File: config.mk
export PLATFORM = asap7
export DESIGN_NAME = nonrestoring_divider
export DESIGN_NICKNAME = d
export VERILOG_FILES = /design/src/rtl/nonrestoring_divider.sv
export SDC_FILE = /design/constraint.sdc
export NUM_CORES = 1
export LEC_CHECK = 0
export BUFFER_PORTS_ARGS = -buffer_cell BUFx4_ASAP7_75t_R
export CAP_MARGIN = 40
export CORE_ASPECT_RATIO = 1.1
export CORE_UTILIZATION = 54
export CORNER = BC
export CTS_BUF_LIST = BUFx8_ASAP7_75t_R BUFx16f_ASAP7_75t_R
export CTS_CLUSTER_SIZE = 30
export DETAILED_ROUTE_END_ITERATION = 8
export PLACE_DENSITY = 0.75
export SLEW_MARGIN = 20
export SYNTH_ARGS = -nofsm -noshare
export SYNTH_HDL_FRONTEND = slang
export SYNTH_SLANG_ARGS = --single-unit
File: constraint.sdc
# times in ps, capacitances in fF
create_clock -name clk -period 380 [get_ports clk]
set_clock_uncertainty 5 [all_clocks]
set_input_delay 76 -clock clk [delete_from_list [all_inputs] [get_ports clk]]
set_output_delay 76 -clock clk [all_outputs]
set_load 5 [all_outputs]
File: src/rtl/nonrestoring_divider.sv
// Sequential radix-2 non-restoring divider with start/done handshake.
// Signed mode works on magnitudes and re-applies the recorded signs at the end.
module nonrestoring_divider #(
  parameter int WIDTH  = 8,
  parameter int SIGNED = 1
) (
  input  logic             clk,
  input  logic             rst_n,
  input  logic             start,
  input  logic [WIDTH-1:0] dividend,
  input  logic [WIDTH-1:0] divisor,
  output logic [WIDTH-1:0] quotient,
  output logic [WIDTH-1:0] remainder,
  output logic             busy,
  output logic             done,
  output logic             div_zero,
  output logic             overflow
);

  localparam int CW = $clog2(WIDTH + 1);
  localparam logic [CW-1:0]    LAST_COUNT = CW'(WIDTH - 1);
  localparam logic [WIDTH-1:0] MOST_NEG   = {1'b1, {(WIDTH-1){1'b0}}};
  localparam logic [WIDTH-1:0] ALL_ONES   = {WIDTH{1'b1}};

  typedef enum logic [2:0] {
    S_IDLE    = 3'd0,
    S_LOAD    = 3'd1,
    S_ITER    = 3'd2,
    S_CORRECT = 3'd3,
    S_FINISH  = 3'd4
  } state_t;

  state_t                  state;
  logic [CW-1:0]           count;
  logic [WIDTH-1:0]        dvd_raw;
  logic [WIDTH-1:0]        dvs_raw;
  logic [WIDTH-1:0]        d_mag;
  logic [WIDTH-1:0]        q_acc;
  logic signed [WIDTH+1:0] r_acc;
  logic                    q_neg;
  logic                    r_neg;

  logic signed [WIDTH+1:0] d_ext;
  logic signed [WIDTH+1:0] r_shift;
  logic signed [WIDTH+1:0] r_next;
  logic signed [WIDTH+1:0] r_fix;

  // Magnitude as an unsigned WIDTH-bit value; the most-negative input maps to
  // 2^(WIDTH-1), which still fits because the result is treated as unsigned.
  function automatic logic [WIDTH-1:0] magnitude(input logic [WIDTH-1:0] x);
    if (SIGNED != 0 && x[WIDTH-1])
      magnitude = -x;
    else
      magnitude = x;
  endfunction

  function automatic logic [WIDTH-1:0] apply_sign(input logic [WIDTH-1:0] x,
                                                  input logic             neg);
    if (neg)
      apply_sign = -x;
    else
      apply_sign = x;
  endfunction

  function automatic logic is_negative(input logic [WIDTH-1:0] x);
    is_negative = (SIGNED != 0) && x[WIDTH-1];
  endfunction

  // Zero-extended divisor: the datapath never sign-extends a magnitude.
  always_comb begin
    d_ext   = $signed({2'b00, d_mag});
    r_shift = $signed({r_acc[WIDTH:0], q_acc[WIDTH-1]});
    if (r_acc[WIDTH+1])
      r_next = r_shift + d_ext;
    else
      r_next = r_shift - d_ext;
    if (r_acc[WIDTH+1])
      r_fix = r_acc + d_ext;
    else
      r_fix = r_acc;
  end

  always_ff @(posedge clk or negedge rst_n) begin
    if (!rst_n) begin
      state     <= S_IDLE;
      count     <= '0;
      dvd_raw   <= '0;
      dvs_raw   <= '0;
      d_mag     <= '0;
      q_acc     <= '0;
      r_acc     <= '0;
      q_neg     <= 1'b0;
      r_neg     <= 1'b0;
      quotient  <= '0;
      remainder <= '0;
      busy      <= 1'b0;
      done      <= 1'b0;
      div_zero  <= 1'b0;
      overflow  <= 1'b0;
    end else begin
      done <= 1'b0;
      case (state)
        S_IDLE: begin
          if (start) begin
            dvd_raw  <= dividend;
            dvs_raw  <= divisor;
            div_zero <= 1'b0;
            overflow <= 1'b0;
            busy     <= 1'b1;
            state    <= S_LOAD;
          end
        end

        S_LOAD: begin
          d_mag <= magnitude(dvs_raw);
          q_acc <= magnitude(dvd_raw);
          r_acc <= '0;
          q_neg <= is_negative(dvd_raw) ^ is_negative(dvs_raw);
          r_neg <= is_negative(dvd_raw);
          count <= '0;
          if (dvs_raw == '0)
            state <= S_FINISH;
          else
            state <= S_ITER;
        end

        S_ITER: begin
          r_acc <= r_next;
          q_acc <= {q_acc[WIDTH-2:0], ~r_next[WIDTH+1]};
          count <= count + 1'b1;
          if (count == LAST_COUNT)
            state <= S_CORRECT;
        end

        S_CORRECT: begin
          r_acc <= r_fix;
          state <= S_FINISH;
        end

        S_FINISH: begin
          if (dvs_raw == '0) begin
            quotient  <= ALL_ONES;
            remainder <= dvd_raw;
            div_zero  <= 1'b1;
            overflow  <= 1'b0;
          end else begin
            // most-negative / -1 wraps back to most-negative by plain negation
            quotient  <= apply_sign(q_acc, q_neg);
            remainder <= apply_sign(r_acc[WIDTH-1:0], r_neg);
            div_zero  <= 1'b0;
            overflow  <= (SIGNED != 0) && (dvd_raw == MOST_NEG) && (dvs_raw == ALL_ONES);
          end
          done  <= 1'b1;
          busy  <= 1'b0;
          state <= S_IDLE;
        end

        default: begin
          busy  <= 1'b0;
          state <= S_IDLE;
        end
      endcase
    end
  end

endmodule

== Yosys cells after proc, flatten, opt, wreduce, memory -nomap -nowiden ==
Index checks and enable logic that the tools add are counted.

* Bitwise logic cells: 3
* Equality and inequality tests: 10
* Reductions and logical operators: 12
* Add/sub/neg operators: 8
* $lt $le $gt $ge: 0
* Multiply operators: 0
* Shift-type cells: 0
* Muxes and demuxes: 23
* Div/mod/pow operators: 0

{| class="wikitable"
|+ Operator list
! kind !! number
|-
| 2-to-1 mux 8 bit || 6
|-
| negation 8 bit || 4
|-
| one-hot mux 10 bit (3 select lines) || 1
|-
| adder 10 x 9 -> 10 bit || 2
|-
| 2-to-1 mux 10 bit || 2
|-
| == test 8 bit, second input constant || 2
|-
| one-hot mux 8 bit (2 select lines) || 1
|-
| one-hot mux 3 bit (4 select lines) || 1
|-
| AND reduction 2 bit || 5
|-
| subtractor 10 x 9 -> 10 bit || 1
|-
| 2-to-1 mux 3 bit || 3
|-
| zero test 8 bit || 1
|-
| one-hot mux 4 bit (2 select lines) || 1
|-
| == test 3 x 2 -> 1 bit, second input constant || 2
|-
| inequality test 2 bit, second input constant || 3
|-
| one-hot mux 1 bit (2 select lines) || 3
|-
| 2-to-1 mux 1 bit || 5
|-
| adder 4 x 1 -> 4 bit, second input constant || 1
|-
| == test 4 x 3 -> 1 bit, second input constant || 1
|-
| nonzero test 2 bit || 2
|-
| == test 3 x 1 -> 1 bit, second input constant || 1
|-
| == test 3 bit, second input constant || 1
|-
| zero test 3 bit || 1
|-
| nonzero test 3 bit || 1
|-
| other kinds (4) || 5
|}

* Register bits after elaboration: 71
* Word-level logic and storage cells: 72
* Bits in latches: 0
* Bits in writable memories: 0
* Memories: 0
* Memory bits (read-only): 0

== Depth between registers and ports, before layout ==
Gate-level depths: netlist of the first run.

* Depth after elaboration: 4
* Depth in mapped cells: 12
* Depth with buffers taken out: 11

== Worst setup path before layout of the first run ==
Ideal clock, no wire load.

* Kind: register -> register
* Start point: register d_mag[3]
* End point: register r_acc[9]
* Period minus slack after synthesis: 281.1 ps
* Cell stages (with the launch flop): 11
* Arrival time: 261.3 ps
* Required time: 360.2 ps
* Buffers on the path: 0
* Setup slack: 98.9 ps
* Cells stage by stage: DFFASRHQNx1 -> AND4x2 -> OR4x1 -> AND4x2 -> NAND3x1 -> OAI21x1 -> OA21x2 -> OA211x2 -> AO21x2 -> XNOR2x1 -> AO221x2

* Word-level cells in the longest chain between the ends: 3

{| class="wikitable"
|+ RTL lines
! element !! RTL line !! text
|-
| start, declared || 37 || <nowiki>logic [WIDTH-1:0] d_mag;</nowiki>
|-
| start signal, assigned || 115 || <nowiki>d_mag <= magnitude(dvs_raw);</nowiki>
|-
| adder 10 x 9 -> 10 bit, or another cell as far along || 78 || <nowiki>r_fix = r_acc + d_ext;</nowiki>
|-
| 2-to-1 mux 10 bit (on tied branches) || 77, 73 ||
|-
| one-hot mux 10 bit (3 select lines) * || 102 || <nowiki>case (state)</nowiki>
|-
| end signal, assigned || 128 || <nowiki>r_acc <= r_next;</nowiki>
|-
| end signal, assigned || 136 || <nowiki>r_acc <= r_fix;</nowiki>
|-
| end, declared || 39 || <nowiki>logic signed [WIDTH+1:0] r_acc;</nowiki>
|}

Mark *: on every way between the ends. The rest lies on a longest branch, timed or not. The select of a mux whose other input is x is not followed.
A chain may end at the register's enable or synchronous reset.

== Final worst setup path of the first run ==
* Start point: register d_mag[1]
* End point: register r_acc[9]

The elaborated chain is that of the path after synthesis.

==> impl_metrics.ini, run 1 <==
[timing]
setup_viol = 0
min_period_over_period_pct = 80.8
max_slew_margin_pct = 49.4
max_freq_mhz = 3260
finalCriticalPeriod_ps = 307
hold_viol_final = 0
hold_ws_ps = 33.4
slew_violations = 0
rsz0062_at_grt = false
setup_tns_ps = 0
worst_slew_pin_slew_ps = 162

[critical_path]
r2r_end = r_acc[9]
rrSetupSlack_ps = 73
cp.arrival_ps = 328
critPathTopFamily = simple AND/OR/NAND/NOR gates
crit_chain = AND4x2 > OR4x1 > AND4x2 > NAND3x1 > OAI21x1 > OA21x2 > OA211x2 > AO21x2 > XNOR2x1 > AO221x2
cp_max_fo = 9
path_buf_inv = 0
slowest_stage = DFFASRHQNx1
worstPathRequired_ps = 401
reg2reg_depth = 10
worstSetupEndpointType = register
worst_path_most_repeated_cell = AND4x2
timing.rr.start = d_mag[1]
crit_type = register to register
startpoint_type = register
critPathMaxStageDelay_ps = 68

[grt]
grt_pass1_vias = 4214
grt_overflow = 0
grt_start_max_net_pins = 72
track_usage_pct = 9.01
grt_pass1_wl_um = 2090

[clocking]
clock-sinks = 71
cts_tree = built
postCtsHoldBufs = 0
path_clk_slew_ps = 12
numCtsBuffers = 9
cts_resized = 0
clock_latency_ps = 42
cts_max_path_buffers = 2
h-tree-depth = 3
cts_setup_buffers = 0
cts_root_buffer = BUFx8

[drt]
wire_per_inst_um = 1.87
via_per_inst = 6.91
wl_um = 1270
routed-via-count = 4683
drcViolationCount = 0
first_pass_iters = 3
first_iter_violations = 119
drtAntennaViolNets = 0

[job]
cap_violations = 0

[status]
outcome = finished clean

[die]
ios = 39
die_x_um = 12.9
placementRows = 43
start_util_pct = 55.9
die_h_um = 14.0
die_area_um2 = 179
core_area_um2 = 125

[synthesis]
ys_types = 43
synth_comb_area_leader = compound AO/OA/AOI/OAI gates
ys.flop_type = DFFASRHQNx1
synth_compound_area_share_pct = 24.4
netlist_area_um2 = 70.1
yosys.area_share.adder_pct = 2.74
synthArstFlopShare_pct = 100
synth.top_cell.area_share_pct = 38.4
synth-xor-area-share_pct = 10.3
synthSimpleGateAreaFrac_pct = 16.4
ys_seq_elements = 71
avgSynthCellArea_um2 = 0.139
synth_top_cell_by_area = DFFASRHQNx1
netlist_top_cells_area = DFFASRHQNx1, AO21x1, XNOR2x2
ys_seq_area_share_pct = 38.4
netlist_instances = 503
ys_warn_count = 1

[power_and_ir_drop]
p_seq_share_pct = 27.9
power_switching_share_pct = 41.7
power_leakage_nw = 41.5
combPwrFrac_pct = 62.7
internal_power_w = 0.00146
cellPowerDensity_mw_per_mm2 = 31700
p_clk_share_pct = 9.4
max-vdd-ir-drop_uv = 15400
power_switching_w = 0.00104

[finish]
final_cell_mix = DFFASRHQNx1, TIEHIx1, AO21x1, INVx1, BUFx4
drive_gt1_share_pct = 29.9
diodes = 0
final_nets = 610
areaGrowthSynthToFinish_pct = 12.7

[min_path]
hold_start = quotient[7]
hold_depth = 1
hold_class = register to register
holdPathEnd = quotient[7]

[placement]
hpwlAfterDp_um = 953
gp_routability_congestion = 0.580
port_buffers = 38
## layer usage
metal / up-vias / wire length, um / track usage, %
M2: 2602 / 475 / 21.2
M7: - / 0 / 0
M5: 0 / 23 / 2.14
M3: 249 / 653 / 18.2
M6: 0 / 0 / 0
M4: 31 / 117 / 2.43
M1: 1801 / - / -
## power by group through the flow
stage	clock network, W	registers (W)	logic [W]
final	0.000236	0.000700	0.00157
after global placement	0	0.000701	0.00155
after CTS	0.000239	0.000699	0.00157
after floorplan	0	0.000589	0.00154
after global routing	0.000248	0.000713	0.00163
after detailed placement	0	0.000705	0.00157
## area by class of cell
class | count | area [um^2]
Sequential cell | 71 | 26.9
Inverter | 54 | 2.41
Timing Repair Buffer | 41 | 4.14
Clock buffer | 10 | 1.75
Clock inverter | 5 | 0.394
Multi-Input combinational cell | 340 | 37.8
Fill cell | 674 | 46.4
Tie cell | 71 | 3.11
Tap cell | 86 | 2.51
## worst reg2reg max path, stage delays in order, from the launching register on
cell	delay, ps
DFFASRHQNx1	68
AND4x2	43
OR4x1	20
AND4x2	30
NAND3x1	10
OAI21x1	17
OA21x2	24
OA211x2	21
AO21x2	13
XNOR2x1	17
AO221x2	25
## state kept, by name, indices dropped and copies added, names as in the netlist, 3 cells and up
register,count
quotient,8
dvs_raw,8
r_acc,10
q_acc,8
remainder,8
d_mag,8
count,4
state,3
dvd_raw,8
## Yosys cell counts, types with 3 or more instances
| cell | instances |
|---|---|
| INVx1 | 51 |
| INVx2 | 3 |
| XOR2x2 | 12 |
| OR3x1 | 12 |
| XNOR2x2 | 32 |
| AO21x2 | 3 |
| OAI22x1 | 9 |
| BUFx6f | 3 |
| NAND2x1 | 19 |
| NOR2x1 | 30 |
| AO21x1 | 65 |
| OA211x2 | 11 |
| AND2x2 | 19 |
| BUFx2 | 30 |
| DFFASRHQNx1 | 71 |
| OAI21x1 | 18 |
| AND3x1 | 23 |
| MAJx2 | 10 |
| OA21x2 | 17 |
| AND4x1 | 5 |
| OR4x1 | 3 |
| AO221x1 | 3 |
| AOI21x1 | 14 |
| BUFx3 | 4 |
| OR2x2 | 3 |
| FAx1 | 3 |
| AO32x1 | 5 |
| AOI22x1 | 5 |
## cells by family (layout without fill, tap and decap cells)
family                     count (synthesis)  in the layout
AOI/OAI and AO/OA                        158            158
and+or+nand+nor                          124            124
buffers and inverters                     91            110
DFF                                       71             71
xor gates and xnor gates                  45             45
adders and majority gates                 13             13
other                                      1             71
## worst max-delay path by stage
stage | from | endpoint | slack [ps] | depth (start not counted)
after floorplan | d_mag[3] | r_acc[9] | 99 | 10
after global placement | d_mag[1] | r_acc[9] | 80 | 10
after detailed placement | d_mag[1] | r_acc[9] | 77 | 10
after CTS | d_mag[1] | r_acc[9] | 74 | 10
after global routing | d_mag[1] | r_acc[9] | 66 | 10
final | d_mag[1] | r_acc[9] | 73 | 10
## metrics by stage
stage / cell area, um^2 / power, W / utilization, % / setup slack (ps) / std cells
5_1_grt: 79.0 / 0.00260 / 63.0 / 66.5 / 678
6_report: 79.0 / 0.00251 / 63.0 / 73.1 / 678
4_1_cts: 79.0 / 0.00251 / 63.0 / 73.9 / 678
3_3_place_gp: 76.9 / 0.00225 / 61.3 / 79.8 / 663
2_1_floorplan: 73.2 / 0.00213 / - / 98.9 / 573
3_5_place_dp: 76.9 / 0.00227 / 61.3 / 76.8 / 663
(Power assumes the default switching activity.)
==> inputs of run 2 (changes only) <==
--- a/config.mk
+++ b/config.mk
@@ -13,7 +13,7 @@
 export CTS_BUF_LIST = BUFx8_ASAP7_75t_R BUFx16f_ASAP7_75t_R
 export CTS_CLUSTER_SIZE = 30
 export DETAILED_ROUTE_END_ITERATION = 8
-export PLACE_DENSITY = 0.75
+export PLACE_DENSITY = 0.77
 export SLEW_MARGIN = 20
 export SYNTH_ARGS = -nofsm -noshare
 export SYNTH_HDL_FRONTEND = slang
==> constraint.sdc (replaced) <==
# times in ps, capacitances in fF
create_clock -name clk -period 250 [get_ports clk]
set_clock_uncertainty 5 [all_clocks]
set_input_delay 50 -clock clk [delete_from_list [all_inputs] [get_ports clk]]
set_output_delay 50 -clock clk [all_outputs]
set_load 5 [all_outputs]
==> run 2 against run 1 <==
  * The run now ends with negative setup slack unresolved
  * Via count up 9.8%
  * Core utilization up 6.0 points
  * First-iteration DRC count down 22%
  * Power up 71%
  * Setup slack worse by 100 ps
  * Count of clock-buffer cells in the layout unchanged
  * Critical path depth up 1
  * Maximum frequency up 9.5%
  * Combinational power up 88%
  * Non-clock buffer count up 75
  * Sequential share of layout area down 3.0 points
  * Global-route usage up 0.84 points
  * Critical path type unchanged
  * Critical endpoint unchanged
==> impl_metrics.ini, run 2 (synthesis gave the netlist of run 1 again) <==
[drt]
first_iter_violations = 93
first_pass_iters = 4
via_per_inst = 6.82
wl_um = 1410
drcViolationCount = 0
wire_per_inst_um = 1.86
drtAntennaViolNets = 0
routed-via-count = 5144

[critical_path]
cp.arrival_ps = 302
crit_type = register to register
worstPathRequired_ps = 272
startpoint_type = register
worstSetupEndpointType = register
cp_max_fo = 5

[timing]
rsz0062_at_grt = true
setup_slack_ps = -30.3
worst_slew_pin_slew_ps = 154
hold_viol_final = 0
max_slew_margin_pct = 51.9
max_freq_mhz = 3570
finalCriticalPeriod_ps = 280
slew_violations = 0
setup_viol = 7
min_period_over_period_pct = 112
hold_ws_ps = 18.0

[clocking]
cts_root_buffer = BUFx8
clock_latency_ps = 42
path_clk_slew_ps = 13
cts_max_path_buffers = 2
numCtsBuffers = 9
clock-sinks = 71
h-tree-depth = 3
postCtsHoldBufs = 0
cts_tree = built

[min_path]
hold_class = input port to async pin

[finish]
stdcell_count = 754
final_cell_mix = BUFx3, DFFASRHQNx1, TIEHIx1, AO21x1, INVx1
fill_cells = 598
top_register = r_acc
final_nets = 685
largest_reg_flops = 10
final_common_cell = BUFx3
drive_gt1_share_pct = 38.6
diodes = 0
areaGrowthSynthToFinish_pct = 23.4

[status]
failed_checks = negative setup slack
outcome = complete, but fails checks

[grt]
track_usage_pct = 9.85
grt_pass1_wl_um = 2270
grt_overflow = 0
grt_pass1_vias = 4769
grt_start_max_net_pins = 72

[job]
cap_violations = 0

[die]
start_util_pct = 55.9
core_area_um2 = 125
die_h_um = 14.0
die_x_um = 12.9
ios = 39
placementRows = 43
die_area_um2 = 179

[placement]
dp_slack_ps = -29.2
hpwlAfterDp_um = 1060
dp.cells = 729
port_buffers = 38
gp_routability_congestion = 0.589

[power_and_ir_drop]
max-vdd-ir-drop_uv = 27900
power_leakage_nw = 48.5
cellPowerDensity_mw_per_mm2 = 49600
run 2: cell count changes in the layout (fill, tap and decap cells not counted), sizes merged:
| cell | delta |
|---|---|
| BUF | +75 |
| CKINVDC | +1 |
run 2: per-stage QoR:
step	utilization [%]	instance area, um^2	TNS (ps)	total power (W)
after floorplan	-	73.4	-87.8	0.00325
after global placement	66.3	83.1	-101	0.00378
after detailed placement	66.3	83.1	-118	0.00382
after CTS	68.6	86.0	-128	0.00425
after global routing	69.0	86.5	-194	0.00443
final	69.0	86.5	-146	0.00429
run 2: critical path, stage by stage (launching register included):
cell         delay (ps)
DFFASRHQNx1          45
BUFx3                17
AND4x2               31
OR4x1                17
AND4x2               30
NAND3x1               9
OAI21x1              14
OA21x2               21
OA211x2              20
AO21x2               13
XNOR2x1              18
AO221x2              23
run 2: area by class of cell:
| cell class | instances | area [um^2] | area share [%] |
|---|---|---|---|
| Multi-Input combinational cell | 340 | 38.0 | 43.9 |
| Sequential cell | 71 | 26.9 | 31.1 |
| Timing Repair Buffer | 116 | 11.1 | 12.8 |
| Tie cell | 71 | 3.11 | 3.59 |
| Tap cell | 86 | 2.51 | 2.90 |
| Inverter | 54 | 2.48 | 2.86 |
| Clock buffer | 10 | 1.75 | 2.02 |
| Clock inverter | 6 | 0.714 | 0.826 |
run 2: power breakdown:
group | internal (W) | leakage [nW] | switching (W)
logic | 0.00167 | 38.4 | 0.00128
clock network | 0.000195 | 1.89 | 0.000176
registers | 0.000707 | 8.14 | 0.000263
run 2: layer usage:
layer	vias to the layer above	global-route usage, %	routed length, um
M2	2853	21.3	474
M5	0	2.92	39
M7	-	0	0
M1	1954	-	-
M6	0	0	0
M4	39	2.85	132
M3	298	20.9	759
run 2: what timing repair did:
action                                 4_1_cts  5_1_grt
setup buffers                                6        5
gates resized for setup                      0        4
endpoints found under the hold margin        0        0
setup endpoints to repair                    7        8
pin swaps                                   11       11
run 2: worst paths after layout:
kind,to,from,slack (ps),cells past startpoint
worst max-delay path,r_acc[9],d_mag[0],-30,11
worst min-delay path,dvd_raw[3],rst_n,18,1
worst max register to register,r_acc[9],d_mag[0],-30,11
worst min register to register,quotient[5],quotient[5],34,1
max in group asynchronous,r_acc[8],rst_n,177,1
min in group clk,dvd_raw[3],dividend[3],20,2
==> inputs of run 3 (changes only) <==
--- a/config.mk
+++ b/config.mk
@@ -14,6 +14,7 @@
 export CTS_CLUSTER_SIZE = 30
 export DETAILED_ROUTE_END_ITERATION = 8
 export PLACE_DENSITY = 0.77
+export REMOVE_ABC_BUFFERS = 1
 export SLEW_MARGIN = 20
 export SYNTH_ARGS = -nofsm -noshare
 export SYNTH_HDL_FRONTEND = slang
==> run 3 against run 2 <==
  * The flow still finishes with violations (negative setup slack)
  * Highest routed layer unchanged
  * Register-to-register slack gained 4 ps
  * Critical endpoint is now r_acc[8]
  * Worst hold slack improved by 1.4 ps
  * Sequential power shrank 0.4%
  * Setup slack better by 3.7 ps
  * Cell area is 0.29% higher
  * Count of clock-buffer cells in the layout unchanged
  * Critical path depth increased by 1
  * Non-clock buffer count increased by 6
==> impl_metrics.ini, run 3 (synthesis gave the netlist of run 1 again) <==
[finish]
diodes = 0
final_nets = 691
final_area_um2 = 86.8
final_cell_mix = BUFx3, DFFASRHQNx1, TIEHIx1, AO21x1, INVx1
fill_cells = 640
final_common_cell = BUFx3
seqCellArea_um2 = 26.9
drive_gt1_share_pct = 38.9
multi_input_area_um2 = 38.0
top_register = r_acc
largest_reg_flops = 10
areaGrowthSynthToFinish_pct = 23.8

[status]
failed_checks = negative setup slack
outcome = complete, but fails checks

[die]
die_x_um = 12.9
die_area_um2 = 179
start_util_pct = 55.9
ios = 39
die_h_um = 14.0
placementRows = 43
core_area_um2 = 125

[critical_path]
cp.arrival_ps = 299
slowest_stage = DFFASRHQNx1
timing.rr.start = d_mag[0]
startpoint_type = register
critPathMaxStageDelay_ps = 49
crit_chain = BUFx6f > INVx4 > AND2x4 > XNOR2x2 > FAx1 > MAJx2 > OA21x2 > OA21x2 > MAJx2 > AND3x1 > AOI211x1 > AOI22x1
startpoint = d_mag[0]
reg2reg_depth = 12
cp_max_fo = 6
worstSetupEndpointType = register
crit_type = register to register
worstPathRequired_ps = 272

[clocking]
h-tree-depth = 3
numCtsBuffers = 9
clock-sinks = 71
cts_tree = built
clock_latency_ps = 41
cts_max_path_buffers = 2
cts_root_buffer = BUFx8
path_clk_slew_ps = 13

[placement]
gp_routability_congestion = 0.564
port_buffers = 38
hpwlAfterDp_um = 1060
place_area_um2 = 83.5

[grt]
grt_start_max_net_pins = 72
grt_overflow = 0
grt_pass1_vias = 4797
track_usage_pct = 9.64
grt_pass1_wl_um = 2240

[power_and_ir_drop]
combPwrFrac_pct = 68.8
cellPowerDensity_mw_per_mm2 = 49300
power_switching_w = 0.00171
power_leakage_nw = 49.1
p_clk_share_pct = 8.7
max-vdd-ir-drop_uv = 26200
power_switching_share_pct = 40.1
internal_power_w = 0.00257
p_seq_share_pct = 22.6

[timing]
min_period_over_period_pct = 111
finalCriticalPeriod_ps = 277
rsz0062_at_grt = true
max_slew_margin_pct = 53.9
setup_tns_ps = -119
max_freq_mhz = 3620
worst_slew_pin_slew_ps = 148
setup_slack_ps = -26.6
setup_viol = 7
hold_viol_final = 0
slew_violations = 0

[drt]
wl_um = 1390
routed-via-count = 5153
drcViolationCount = 0
wire_per_inst_um = 1.83
drtAntennaViolNets = 0
first_pass_iters = 3
first_iter_violations = 135
via_per_inst = 6.78

[job]
cap_violations = 0

[min_path]
hold_class = input port to async pin
run 3: what timing repair did:
action | 4_1_cts | 5_1_grt
setup endpoints to repair | 7 | 8
pin swaps | 23 | 17
hold buffers | 0 | 0
endpoints found under the hold margin | 0 | 0
gates resized for setup | 8 | 1
setup buffers | 5 | 4
run 3: layout make-up:
class	instances	area share (%)
multi-input combinational	340	43.7
tie	71	3.58
tap	86	2.89
inverter	54	2.84
timing repair buffer	122	13.3
clock buffer	10	2.02
clock inverter	6	0.588
sequential	71	31.0
run 3: through the flow:
step           cells  power [W]  hold slack, ps  setup WS [ps]  utilization (%)
3_3_place_gp     736    0.00379            33.6          -27.5             66.6
6_report         760    0.00428            19.4          -26.6             69.2
5_1_grt          760    0.00441            20.1          -33.8             69.2
3_5_place_dp     736    0.00384            33.7          -31.0             66.6
4_1_cts          757    0.00426            20.6          -23.7             69.0
2_1_floorplan    536    0.00313            28.1          -43.7                -
run 3: routing by layer:
| metal | wire length (um) | vias to the layer above | GRT usage, % |
|---|---|---|---|
| M7 | 0 | - | 0 |
| M6 | 0 | 0 | 0 |
| M5 | 27 | 0 | 2.58 |
| M4 | 153 | 28 | 2.45 |
| M3 | 749 | 331 | 21.1 |
| M2 | 457 | 2828 | 20.6 |
| M1 | - | 1966 | - |
run 3: worst paths after layout:
kind	to	slack [ps]
min reg2reg	quotient[5]	34
max reg2reg	r_acc[8]	-27
min	remainder[2]	19
max	r_acc[8]	-27
min in group clk	dvd_raw[2]	22
max in group asynchronous	quotient[1]	177
run 3: critical path: cells and delay by family (launching register included):
kind | cells | cell delay, ps
xor gates and xnor gates | 1 | 25
adders and majority gates | 3 | 66
buffers and inverters | 2 | 28
and+or+nand+nor | 2 | 33
DFF | 1 | 49
AOI/OAI and AO/OA | 4 | 55
run 3: power by group through the flow:
stage | Clock [W] | Sequential (W) | Combinational (W)
2_1_floorplan | 0 | 0.00104 | 0.00209
3_3_place_gp | 0 | 0.000967 | 0.00283
3_5_place_dp | 0 | 0.000975 | 0.00286
4_1_cts | 0.000375 | 0.000965 | 0.00292
5_1_grt | 0.000385 | 0.000982 | 0.00305
6_report | 0.000372 | 0.000966 | 0.00294
